## src/rtl/tone_bank.sv

```systemverilog
// tone_bank: NUM_CH independent square-wave tone channels. Each channel has a
// runtime-programmable half-period divisor and a true 50 % duty cycle. A
// note-off never cuts a high phase short. A registered popcount of the tone
// vector is provided for downstream mixing.
module tone_bank #(
    parameter int NUM_CH      = 8,
    parameter int DIV_W       = 17,
    parameter int DEFAULT_DIV = 47774,
    localparam int CH_W       = (NUM_CH > 1) ? $clog2(NUM_CH) : 1,
    localparam int MIX_W      = $clog2(NUM_CH + 1)
) (
    input  logic              clk,
    input  logic              reset,
    input  logic [NUM_CH-1:0] en,
    input  logic              wr_en,
    input  logic [CH_W-1:0]   wr_ch,
    input  logic [DIV_W-1:0]  wr_div,
    output logic [NUM_CH-1:0] tone,
    output logic [NUM_CH-1:0] active,
    output logic [MIX_W-1:0]  mix
);

    typedef enum logic [1:0] {
        ST_IDLE  = 2'b00,
        ST_RUN   = 2'b01,
        ST_DRAIN = 2'b10
    } state_t;

    localparam logic [DIV_W-1:0] DEF_DIV_V = DIV_W'(DEFAULT_DIV);
    localparam logic [DIV_W-1:0] ZERO_DIV  = {DIV_W{1'b0}};
    localparam logic [DIV_W-1:0] ONE_DIV   = {{(DIV_W-1){1'b0}}, 1'b1};

    // Number of set bits in the tone vector.
    function automatic logic [MIX_W-1:0] popcount(input logic [NUM_CH-1:0] v);
        logic [MIX_W-1:0] c;
        c = {MIX_W{1'b0}};
        for (int i = 0; i < NUM_CH; i++) begin
            c = c + {{(MIX_W-1){1'b0}}, v[i]};
        end
        return c;
    endfunction

    state_t            state_r [NUM_CH];
    logic [DIV_W-1:0]  pdiv_r  [NUM_CH];
    logic [DIV_W-1:0]  adiv_r  [NUM_CH];
    logic [DIV_W-1:0]  cnt_r   [NUM_CH];
    logic [NUM_CH-1:0] tone_r;
    logic [NUM_CH-1:0] active_r;
    logic [MIX_W-1:0]  mix_r;

    logic [NUM_CH-1:0] wrap_s;
    logic [NUM_CH-1:0] tone_step_s;
    logic [DIV_W-1:0]  cnt_step_s  [NUM_CH];
    logic [DIV_W-1:0]  adiv_step_s [NUM_CH];

    // Pending divisors: a zero divisor is stored as 1, writes to channel
    // indices that do not exist never match any channel and are dropped.
    always_ff @(posedge clk) begin
        if (reset) begin
            for (int i = 0; i < NUM_CH; i++) begin
                pdiv_r[i] <= DEF_DIV_V;
            end
        end else begin
            for (int i = 0; i < NUM_CH; i++) begin
                if (wr_en && (wr_ch == CH_W'(i))) begin
                    pdiv_r[i] <= (wr_div == ZERO_DIV) ? ONE_DIV : wr_div;
                end else begin
                    pdiv_r[i] <= pdiv_r[i];
                end
            end
        end
    end

    // Count step shared by RUN and DRAIN: wrap toggles tone and loads the
    // pending divisor so both phases of a half-period use one divisor.
    always_comb begin
        for (int i = 0; i < NUM_CH; i++) begin
            wrap_s[i] = (cnt_r[i] == (adiv_r[i] - ONE_DIV));
            if (wrap_s[i]) begin
                cnt_step_s[i]  = ZERO_DIV;
                tone_step_s[i] = ~tone_r[i];
                adiv_step_s[i] = pdiv_r[i];
            end else begin
                cnt_step_s[i]  = cnt_r[i] + ONE_DIV;
                tone_step_s[i] = tone_r[i];
                adiv_step_s[i] = adiv_r[i];
            end
        end
    end

    // Per-channel IDLE/RUN/DRAIN state machine with registered tone/active.
    always_ff @(posedge clk) begin
        if (reset) begin
            for (int i = 0; i < NUM_CH; i++) begin
                state_r[i] <= ST_IDLE;
                cnt_r[i]   <= ZERO_DIV;
                adiv_r[i]  <= DEF_DIV_V;
            end
            tone_r   <= {NUM_CH{1'b0}};
            active_r <= {NUM_CH{1'b0}};
        end else begin
            for (int i = 0; i < NUM_CH; i++) begin
                case (state_r[i])
                    ST_IDLE: begin
                        cnt_r[i]    <= ZERO_DIV;
                        tone_r[i]   <= 1'b0;
                        adiv_r[i]   <= pdiv_r[i];
                        active_r[i] <= en[i];
                        state_r[i]  <= en[i] ? ST_RUN : ST_IDLE;
                    end
                    ST_RUN: begin
                        if (en[i]) begin
                            cnt_r[i]    <= cnt_step_s[i];
                            tone_r[i]   <= tone_step_s[i];
                            adiv_r[i]   <= adiv_step_s[i];
                            active_r[i] <= 1'b1;
                            state_r[i]  <= ST_RUN;
                        end else if (!tone_r[i]) begin
                            // Low phase: the note can stop immediately.
                            cnt_r[i]    <= ZERO_DIV;
                            tone_r[i]   <= 1'b0;
                            adiv_r[i]   <= adiv_r[i];
                            active_r[i] <= 1'b0;
                            state_r[i]  <= ST_IDLE;
                        end else begin
                            // High phase: finish it; stop on the falling wrap.
                            cnt_r[i]    <= cnt_step_s[i];
                            tone_r[i]   <= tone_step_s[i];
                            adiv_r[i]   <= adiv_step_s[i];
                            active_r[i] <= ~wrap_s[i];
                            state_r[i]  <= wrap_s[i] ? ST_IDLE : ST_DRAIN;
                        end
                    end
                    ST_DRAIN: begin
                        cnt_r[i]  <= cnt_step_s[i];
                        tone_r[i] <= tone_step_s[i];
                        adiv_r[i] <= adiv_step_s[i];
                        if (en[i]) begin
                            active_r[i] <= 1'b1;
                            state_r[i]  <= ST_RUN;
                        end else begin
                            active_r[i] <= ~wrap_s[i];
                            state_r[i]  <= wrap_s[i] ? ST_IDLE : ST_DRAIN;
                        end
                    end
                    default: begin
                        cnt_r[i]    <= ZERO_DIV;
                        tone_r[i]   <= 1'b0;
                        adiv_r[i]   <= pdiv_r[i];
                        active_r[i] <= 1'b0;
                        state_r[i]  <= ST_IDLE;
                    end
                endcase
            end
        end
    end

    // Mixer count, one cycle behind the registered tone vector.
    always_ff @(posedge clk) begin
        if (reset) begin
            mix_r <= {MIX_W{1'b0}};
        end else begin
            mix_r <= popcount(tone_r);
        end
    end

    assign tone   = tone_r;
    assign active = active_r;
    assign mix    = mix_r;

endmodule

```

## config.mk

```make
export PLATFORM = asap7
export DESIGN_NAME = tone_bank
export DESIGN_NICKNAME = d
export VERILOG_FILES = /design/src/rtl/tone_bank.sv
export SDC_FILE = /design/constraint.sdc
export NUM_CORES = 1
export LEC_CHECK = 0
export BUFFER_PORTS_ARGS = -buffer_cell BUFx2_ASAP7_75t_R
export CAP_MARGIN = 20
export CORE_UTILIZATION = 50
export CORNER = BC
export CTS_BUF_LIST = BUFx8_ASAP7_75t_R BUFx16f_ASAP7_75t_R
export DETAILED_ROUTE_END_ITERATION = 6
export PLACE_DENSITY = 0.81
export SLEW_MARGIN = 5
export SYNTH_ARGS = -nofsm -noshare
export SYNTH_HDL_FRONTEND = slang
export SYNTH_SLANG_ARGS = --single-unit
```

## constraint.sdc

```tcl
# times in ps, capacitances in fF
create_clock -name clk -period 326 [get_ports clk]
set_clock_uncertainty 20 [all_clocks]
set_input_delay 48.9 -clock clk [delete_from_list [all_inputs] [get_ports clk]]
set_output_delay 48.9 -clock clk [all_outputs]
set_load 1 [all_outputs]
```

==> impl_metrics.yaml, run 1 <==
status:
  status: "finished, final reports clean"
route:
  wirelength_mm: 6.44
  vias: 23100
  drcViolationCount: 0
  final_antenna_net_count: 0
  drtIter0Drc: 539
  wl_per_cell_um: 2.10
  vias_per_cell: 7.55
  drt-pass1-iter-count: 4
synthesis:
  synthArstFlopShare: 0
  syn_area_per_cell_um2: 0.130
  ys_ff_latch: 444
  synth_nets: 2684
  synth_cell_types: 39
  synth_ff_type: "DFFHQNx1"
  syn_inst: 2649
  ys_warn_count: 1
  syn_area_um2: 343
  synth.yosys.seq_area_share: 0.377
floorplanning:
  fp.dieH_um: 28.2
  num_io_pins: 51
  rows: 96
  core_um2: 677
  initial_utilization: 0.507
  die_x_um: 28.2
  dieArea_um2: 795
layout:
  area_delta_synth_final_pct: 9.06
  design_area_um2: 374
  diodes: 0
  final_layout_size_suffix_gt1_frac: 0.325
  layout.nets: 2839
  final_cell_mix: "DFFHQNx1, NAND2x1, INVx1"
  layout_commonest_cell: "DFFHQNx1"
clocking:
  h-tree-depth: 1
  clk_path_buf_depth: 3
  clockRootBuffer: "BUFx8"
  clock_latency_ps: 73
  cts_tree: "done"
  clk_pin_slew_ps: 19
  cts_made_buffers: 23
  numClockSinks: 444
power_and_ir_drop:
  comb_power_share: 0.071
  seqPwrFrac: 0.540
  p_sw_frac: 0.243
  p_leak_nw: 259
  p_switching_w: 0.000956
  p_total_w: 0.00393
  clkPwrFrac: 0.388
  vdd_drop_max_mv: 5.46
  powerDensity_mw_per_mm2: 10500
  p_int_w: 0.00297
setup_path:
  criticalPathCategory: "register to register"
  r2r-start: "adiv_r[0][37]"
  regToRegEndpoint: "adiv_r[0][40]"
  crit_required_ps: 370
  endpoint_kind: "register"
  cpMaxStageDelayCell: "DFFHQNx1"
  max_stage_delay_ps: 45
  cp_max_fo: 14
  r2r_slack_ps: 4
  critPathArrivalTime_ps: 365
  crit_chain: "AND5x2, AND5x2, AND4x1, XNOR2x2, AND5x1, AOI211x1, BUFx6f, BUFx6f, OR4x1, NAND2x1"
  startpoint_type: "register"
  reg2regPathDepth: 10
sta:
  setup-violations-final: 0
  tightest_slew_ps: 137
  final-max-slew-violation-count: 0
  fin_crit_sh: 0.987
  final-hold-violation-count: 0
  post-route-min-period_ps: 322
  timing.fmax_ghz: 3.11
  max_slew_margin: 0.572
global_route:
  grt_pass1_vias: 21900
  grtUsageTotal: 0.0951
  grt_overflow_total: 0
  grt_max_degree: 70
  grt_first_pass_wirelength_mm: 10.4
hold_path:
  holdPathStages: 3
  whs_endpoint: "pdiv_r[1][48]"
  hold_start: "wr_div[14]"
  hold_class: "primary input to register"
run:
  cap_viol_max_count: 0
placed_design:
  portBuffers: 50
  dp_hpwl_mm: 4.65
  gp_congestion: 0.561
  dpl-instance-area_um2: 360
[final cells by class]
type / instances / area (um^2)
multi-input combinational: 1837 / 194
sequential: 444 / 130
inverter: 221 / 9.70
tap: 241 / 7.03
clock inverter: 12 / 1.84
timing repair buffer: 277 / 23.8
clock buffer: 29 / 8.43
fill: 3186 / 303
[through the flow]
stage	utilization	TNS, ps	hold slack (ps)	std cells	worst slack [ps]
2_1_floorplan	-	0	15.6	2649	0.0729
3_3_place_gp	0.531	0	16.5	2967	6.79
3_5_place_dp	0.531	0	17.0	2967	4.23
4_1_cts	0.551	0	0.245	3051	1.59
5_1_grt	0.552	-1.19	0.246	3061	-0.586
6_report	0.552	0	2.46	3061	4.34
[cell families (layout without fill, tap and decap cells)]
kind of cell,count (synthesis),count (layout),share of synthesized area
buffers and inverters,368,539,0.0598
and+or+nand+nor,1099,1099,0.298
adders and majority gates,4,4,0.00238
AOI/OAI and AO/OA,538,538,0.171
xor gates and xnor gates,196,196,0.0916
DFF,444,444,0.377
[Yosys cell counts, drive strengths merged, types with 70 or more instances]
| master | count | area [um^2] |
|---|---|---|
| BUF | 147 | 10.8 |
| OR2 | 131 | 11.5 |
| AND4 | 79 | 8.06 |
| OA21 | 103 | 10.5 |
| NAND2 | 314 | 27.5 |
| OR3 | 120 | 10.5 |
| OA211 | 80 | 9.33 |
| AND3 | 194 | 17.0 |
| XNOR2 | 113 | 18.1 |
| OAI21 | 122 | 14.2 |
| OR4 | 70 | 7.14 |
| DFFHQN | 444 | 129 |
| AO21 | 142 | 12.4 |
| INV | 221 | 9.67 |
| XOR2 | 83 | 13.3 |
[worst max-delay path by stage]
| stage | from | end | slack (ps) | cells after the start |
|---|---|---|---|---|
| after floorplan | adiv_r[0][57] | adiv_r[0][62] | 0.07 | 10 |
| after global placement | adiv_r[0][34] | adiv_r[0][50] | 7 | 9 |
| after detailed placement | adiv_r[0][34] | adiv_r[0][50] | 4 | 9 |
| after CTS | adiv_r[0][34] | adiv_r[0][50] | 2 | 9 |
| after global routing | adiv_r[0][37] | adiv_r[0][40] | -0.6 | 10 |
| final | adiv_r[0][37] | adiv_r[0][40] | 4 | 10 |
[flip-flops by register name (all words and copies together), names as in the netlist]
register / count
tone: 8
state_r: 16
active: 8
pdiv_r: 136
cnt_r: 136
mix: 4
adiv_r: 136
[critical path, delay by kind of cell (launching register included)]
kind / cells / cell delay (ps)
compound gates: 1 / 17
xor+xnor: 1 / 25
buf+inv: 2 / 36
flops: 1 / 45
simple gates: 6 / 165
[power by group through the flow]
stage | Clock, W | Combinational (W) | Sequential, W
2_1_floorplan | 0 | 0.000208 | 0.00219
3_3_place_gp | 0 | 0.000262 | 0.00220
3_5_place_dp | 0 | 0.000266 | 0.00220
4_1_cts | 0.00153 | 0.000278 | 0.00213
5_1_grt | 0.00158 | 0.000292 | 0.00212
6_report | 0.00153 | 0.000281 | 0.00212
[what timing repair did]
action / 4_1_cts / 5_1_grt
resized for setup: 0 / 3
setup buffers: 0 / 6
hold endpoints to repair: 98 / 3
setup endpoints to repair: 0 / 24
hold buffers: 43 / 3
[metal layers]
layer	track usage	wire (um)	up-vias
M7	0	0	-
M6	0	0	0
M5	0.0121	90	0
M4	0.0136	473	66
M3	0.213	3460	912
M2	0.219	2420	12800
M1	-	-	9378
(Power assumes the default switching activity.)
==> run 2: changes to the inputs <==
BUFFER_PORTS_ARGS = default   (was -buffer_cell BUFx2_ASAP7_75t_R)
CELL_PAD_IN_SITES_DETAIL_PLACEMENT = 0   (was default)
CELL_PAD_IN_SITES_GLOBAL_PLACEMENT = 2   (was default)
CORE_UTILIZATION = 39   (was 50)
DONT_BUFFER_PORTS = 1   (was default)
PLACE_DENSITY = default   (was 0.81)
PLACE_DENSITY_LB_ADDON = 0.12   (was default)
==> impl_metrics.yaml, run 2 (synthesis gave the netlist of run 1 again) <==
setup_path:
  crit_chain: "AND5x2, BUFx6f, AND5x2, AND4x1, XNOR2x2, AND5x1, AOI211x1, BUFx3, BUFx6f, OR4x1, OA21x2"
  reg2regPathDepth: 11
  endpoint_kind: "register"
  crit_required_ps: 377
  r2r-start: "adiv_r[0][34]"
  cp_num_buf_inv: 3
  r2r_slack_ps: 2
  startpoint_type: "register"
  cp_max_fo: 6
  regToRegEndpoint: "adiv_r[0][41]"
  cpMaxStageDelayCell: "DFFHQNx1"
  max_stage_delay_ps: 45
  critPathArrivalTime_ps: 376
  criticalPathCategory: "register to register"
  critical-path-top-delay-family: "simple AND/OR/NAND/NOR gates"
  critical_path_depth: 11
route:
  m4_length_um: 331
  wl_m2_mm: 3.36
  final_antenna_net_count: 0
  highest_layer: "M5"
  drtIter0Drc: 513
  vias_per_cell: 7.44
  drt-pass1-iter-count: 4
  vias: 23400
  wirelength_mm: 7.50
  m3_length_mm: 3.69
  drcViolationCount: 0
  wl_per_cell_um: 2.38
placed_design:
  dp_hpwl_mm: 4.90
  portBuffers: 0
  dp.cells: 2959
  gp_congestion: 0.562
sta:
  holdWs_ps: 4.58
  fin_crit_sh: 0.995
  timing.fmax_ghz: 3.08
  final-max-slew-violation-count: 0
  rsz0062_at_grt: "true"
  max_slew_margin: 0.339
  fin_tns_setup_ps: 0
  final-hold-violation-count: 0
  setup-violations-final: 0
  post-route-min-period_ps: 324
  tightest_slew_ps: 211
power_and_ir_drop:
  p_leak_nw: 266
  clkPwrFrac: 0.403
  p_int_w: 0.00306
  powerDensity_mw_per_mm2: 10600
  p_sw_frac: 0.242
  vdd_drop_max_mv: 7.10
  seqPwrFrac: 0.525
  comb_power_share: 0.072
  p_switching_w: 0.000981
layout:
  reg_top3: "adiv_r (136), cnt_r (136), pdiv_r (136)"
  diodes: 0
  fin_cells: 3150
  area_delta_synth_final_pct: 11.0
  final_layout_size_suffix_gt1_frac: 0.339
  layout.nets: 2892
  layout_commonest_cell: "DFFHQNx1"
  final_core_util: 0.437
  final_cell_mix: "DFFHQNx1, NAND2x1, INVx1"
clocking:
  clockRootBuffer: "BUFx8"
  cts_made_buffers: 26
  h-tree-depth: 1
  clk_pin_slew_ps: 17
  cts_tree: "done"
  clock_latency_ps: 79
  clk_path_buf_depth: 3
  numClockSinks: 444
global_route:
  grt_pass1_vias: 21400
  grt_overflow_total: 0
  grt_first_pass_wirelength_mm: 11.5
  grtUsageTotal: 0.0881
  grt_max_degree: 124
floorplanning:
  num_io_pins: 51
  rows: 109
  core_um2: 871
  die_x_um: 31.7
  fp.dieH_um: 31.7
  dieArea_mm2: 0.00100
  initial_utilization: 0.394
hold_path:
  holdPathStages: 3
  hold_class: "primary input to register"
  whs_endpoint: "pdiv_r[1][23]"
  hold_start: "wr_div[6]"
status:
  status: "finished, final reports clean"
run:
  cap_viol_max_count: 0
==> run 2: tightest hold or removal path, stage by stage <==
cell,delay [ps]
BUFx2,11
BUFx2,23
OA211x2,27
==> run 2: cell type report <==
type / count / area (um^2)
fillers: 4342 / 490
multi-input cells: 1837 / 194
flip-flops and latches: 444 / 130
repair buffers: 327 / 28.3
inverters: 221 / 9.68
clock buffers: 32 / 9.39
well taps: 273 / 7.96
clock inverters: 16 / 1.87
==> run 2: routing by layer <==
metal  track usage  vias up
M5          0.0106        0
M2           0.221    13100
M7               0        -
M3           0.183      714
M6               0        0
M1               -     9488
M4          0.0112       81
==> run 2: power by group through the flow <==
stage,Combinational (W),Sequential (W),Clock (W)
6_report,0.000290,0.00212,0.00163
5_1_grt,0.000305,0.00212,0.00172
4_1_cts,0.000288,0.00213,0.00166
3_5_place_dp,0.000224,0.00220,0
3_3_place_gp,0.000223,0.00220,0
2_1_floorplan,0.000208,0.00219,0
==> run 2: what timing repair did <==
action                                  CTS  global route
hold buffers                            119             1
pin swaps                                 3            12
cloned                                    0             3
endpoints found under the setup margin    2            24
setup buffers                             2            18
hold endpoints to repair                221             1
==> run 2: worst max path at each step <==
stage / start / end / slack [ps]
floorplan: adiv_r[0][57] / adiv_r[0][62] / 0.07
global placement: tone[1] / mix[1] / -11
detailed placement: tone[1] / mix[1] / -13
CTS: tone[0] / mix[2] / 1
global route: tone[0] / mix[2] / -14
finish: adiv_r[0][34] / adiv_r[0][41] / 2
==> run 2: metrics by stage <==
stage               instance area (um^2)  total power, W  setup WS [ps]
finish                               381         0.00405           1.70
global route                         381         0.00414          -14.5
CTS                                  378         0.00407           1.24
detailed placement                   358         0.00242          -13.0
global placement                     358         0.00242          -10.9
floorplan                            344         0.00240         0.0729
==> run 3: changes to the inputs <==
--- a/config.mk
+++ b/config.mk
@@ -7,2 +7,3 @@
 export LEC_CHECK = 0
+export BUFFER_PORTS_ARGS = -buffer_cell BUFx2_ASAP7_75t_R
 export CAP_MARGIN = 20
@@ -13,4 +14,4 @@
 export CTS_BUF_LIST = BUFx8_ASAP7_75t_R BUFx16f_ASAP7_75t_R
+export CTS_CLUSTER_SIZE = 14
 export DETAILED_ROUTE_END_ITERATION = 6
-export DONT_BUFFER_PORTS = 1
 export PLACE_DENSITY_LB_ADDON = 0.12
==> constraint.sdc (replaced) <==
# times in ps, capacitances in fF
create_clock -name clk -period 326 [get_ports clk]
set_clock_uncertainty 20 [all_clocks]
set_input_delay 0 -clock clk [delete_from_list [all_inputs] [get_ports clk]]
set_output_delay 0 -clock clk [all_outputs]
set_load 1 [all_outputs]
==> impl_metrics.yaml, run 3 (synthesis gave the netlist of run 1 again) <==
setup_path:
  startpoint_type: "register"
  cp_max_fo: 12
  r2r-start: "adiv_r[0][37]"
  endpoint_kind: "register"
  criticalPathCategory: "register to register"
  max_stage_delay_ps: 43
  cpMaxStageDelayCell: "DFFHQNx1"
  r2r_slack_ps: 4
  reg2regPathDepth: 12
  critPathArrivalTime_ps: 361
  crit_required_ps: 365
  regToRegEndpoint: "adiv_r[0][34]"
  crit_chain: "BUFx3, BUFx3, XOR2x2, AND5x1, OR3x1, AND4x1, AND5x1, AOI211x1, BUFx6f, BUFx6f, OR4x1, NAND2x1"
  critical-path-top-delay-family: "simple AND/OR/NAND/NOR gates"
  cp_num_buf_inv: 4
placed_design:
  dp_hpwl_mm: 5.01
  gp_congestion: 0.567
  dp.cells: 3006
  portBuffers: 50
  dpl-instance-area_um2: 361
route:
  m3_length_mm: 3.74
  drtIter0Drc: 591
  wl_per_cell_um: 2.30
  drt-pass1-iter-count: 4
  m4_length_um: 353
  vias: 23800
  final_antenna_net_count: 0
  wirelength_mm: 7.49
  vias_per_cell: 7.33
  wl_m2_mm: 3.24
  drcViolationCount: 0
sta:
  fin_crit_sh: 0.987
  final-max-slew-violation-count: 0
  max_slew_margin: 0.626
  holdWs_ps: 3.09
  rsz0062_at_grt: "true"
  timing.fmax_ghz: 3.11
  post-route-min-period_ps: 322
  tightest_slew_ps: 120
  setup-violations-final: 0
  final-hold-violation-count: 0
power_and_ir_drop:
  p_leak_nw: 270
  vdd_drop_max_mv: 4.33
  powerDensity_mw_per_mm2: 10800
  comb_power_share: 0.076
  p_switching_w: 0.000966
  p_sw_frac: 0.231
  clkPwrFrac: 0.413
  p_int_w: 0.00322
  seqPwrFrac: 0.510
  p_total_w: 0.00418
floorplanning:
  rows: 109
  dieArea_mm2: 0.00100
  initial_utilization: 0.394
  die_x_um: 31.7
  core_um2: 871
  num_io_pins: 51
  fp.dieH_um: 31.7
clocking:
  clockRootBuffer: "BUFx8"
  h-tree-depth: 2
  numClockSinks: 444
  cts_made_buffers: 37
  clk_path_buf_depth: 3
  clk_pin_slew_ps: 11
  clock_latency_ps: 71
  cts_tree: "done"
run:
  cap_viol_max_count: 0
layout:
  final_core_util: 0.446
  layout_commonest_cell: "DFFHQNx1"
  final_layout_size_suffix_gt1_frac: 0.360
  fill_cells: 4336
  reg_top3: "adiv_r (136), cnt_r (136), pdiv_r (136)"
  design_area_um2: 388
  final_cell_mix: "DFFHQNx1, NAND2x1, BUFx2"
  diodes: 0
  fin_cells: 3248
  area_delta_synth_final_pct: 13.1
  layout.nets: 3010
hold_path:
  hold_start: "wr_div[11]"
  hold_class: "primary input to register"
  whs_endpoint: "pdiv_r[0][11]"
  holdPathStages: 6
global_route:
  grt_overflow_total: 0
  grt_pass1_vias: 22000
  grt_first_pass_wirelength_mm: 11.6
  grt_max_degree: 47
  grtUsageTotal: 0.0889
status:
  status: "finished, final reports clean"
[run 3: changes by cell type in the layout (fill, tap and decap cells not counted), sizes merged]
cell     delta
CKINVDC     -3
BUF       +112
INV        -11
[run 3: worst max-delay path by stage]
| stage | from | to | slack, ps | depth (start not counted) |
|---|---|---|---|---|
| 2_1_floorplan | adiv_r[0][57] | adiv_r[0][62] | 0.07 | 10 |
| 3_3_place_gp | adiv_r[0][34] | adiv_r[0][34] | 4 | 9 |
| 3_5_place_dp | adiv_r[0][36] | adiv_r[0][50] | 1 | 9 |
| 4_1_cts | tone[1] | mix[2] | 0.6 | 9 |
| 5_1_grt | adiv_r[0][37] | adiv_r[0][45] | -1 | 11 |
| 6_report | adiv_r[0][37] | adiv_r[0][34] | 4 | 12 |
[run 3: routing by layer]
| metal | global-route usage | vias up |
|---|---|---|
| M1 | - | 9703 |
| M2 | 0.217 | 13300 |
| M3 | 0.185 | 714 |
| M4 | 0.0135 | 103 |
| M5 | 0.0147 | 2 |
| M6 | 0 | 2 |
| M7 | 0 | - |
[run 3: layout make-up]
class	instances	area, um^2	area share
Multi-Input combinational cell	1837	194	0.500
Sequential cell	444	130	0.334
Timing Repair Buffer	434	35.6	0.0917
Clock buffer	37	11.1	0.0287
Inverter	221	9.70	0.0250
Tap cell	273	7.96	0.0205
Clock inverter	2	0.117	0.000301
[run 3: power groups by stage]
stage / combinational, W / sequential [W] / clock [W]
2_1_floorplan: 0.000208 / 0.00219 / 0
3_3_place_gp: 0.000271 / 0.00220 / 0
3_5_place_dp: 0.000272 / 0.00220 / 0
4_1_cts: 0.000321 / 0.00214 / 0.00176
5_1_grt: 0.000336 / 0.00213 / 0.00182
6_report: 0.000320 / 0.00214 / 0.00173
[run 3: what timing repair did]
action / in CTS / in global routing
endpoints found under the hold margin: 360 / 0
setup endpoints to repair: 2 / 24
gates resized for setup: 3 / 6
pin swaps: 1 / 6
hold buffers: 195 / 0
setup buffers: 2 / 6
cloned: 1 / 0
[run 3: worst min-delay path, stage by stage]
cell and delay (ps):
BUFx2 10, BUFx2 12, BUFx2 16, BUFx2 26, OR2x2 21, AO21x1 14
[run 3: per-stage QoR]
| stage | setup slack, ps | setup TNS, ps |
|---|---|---|
| final | 4.13 | 0 |
| after global routing | -1.36 | -5.16 |
| after CTS | 0.645 | 0 |
| after detailed placement | 0.954 | 0 |
| after global placement | 4.17 | 0 |
| after floorplan | 0.0729 | 0 |
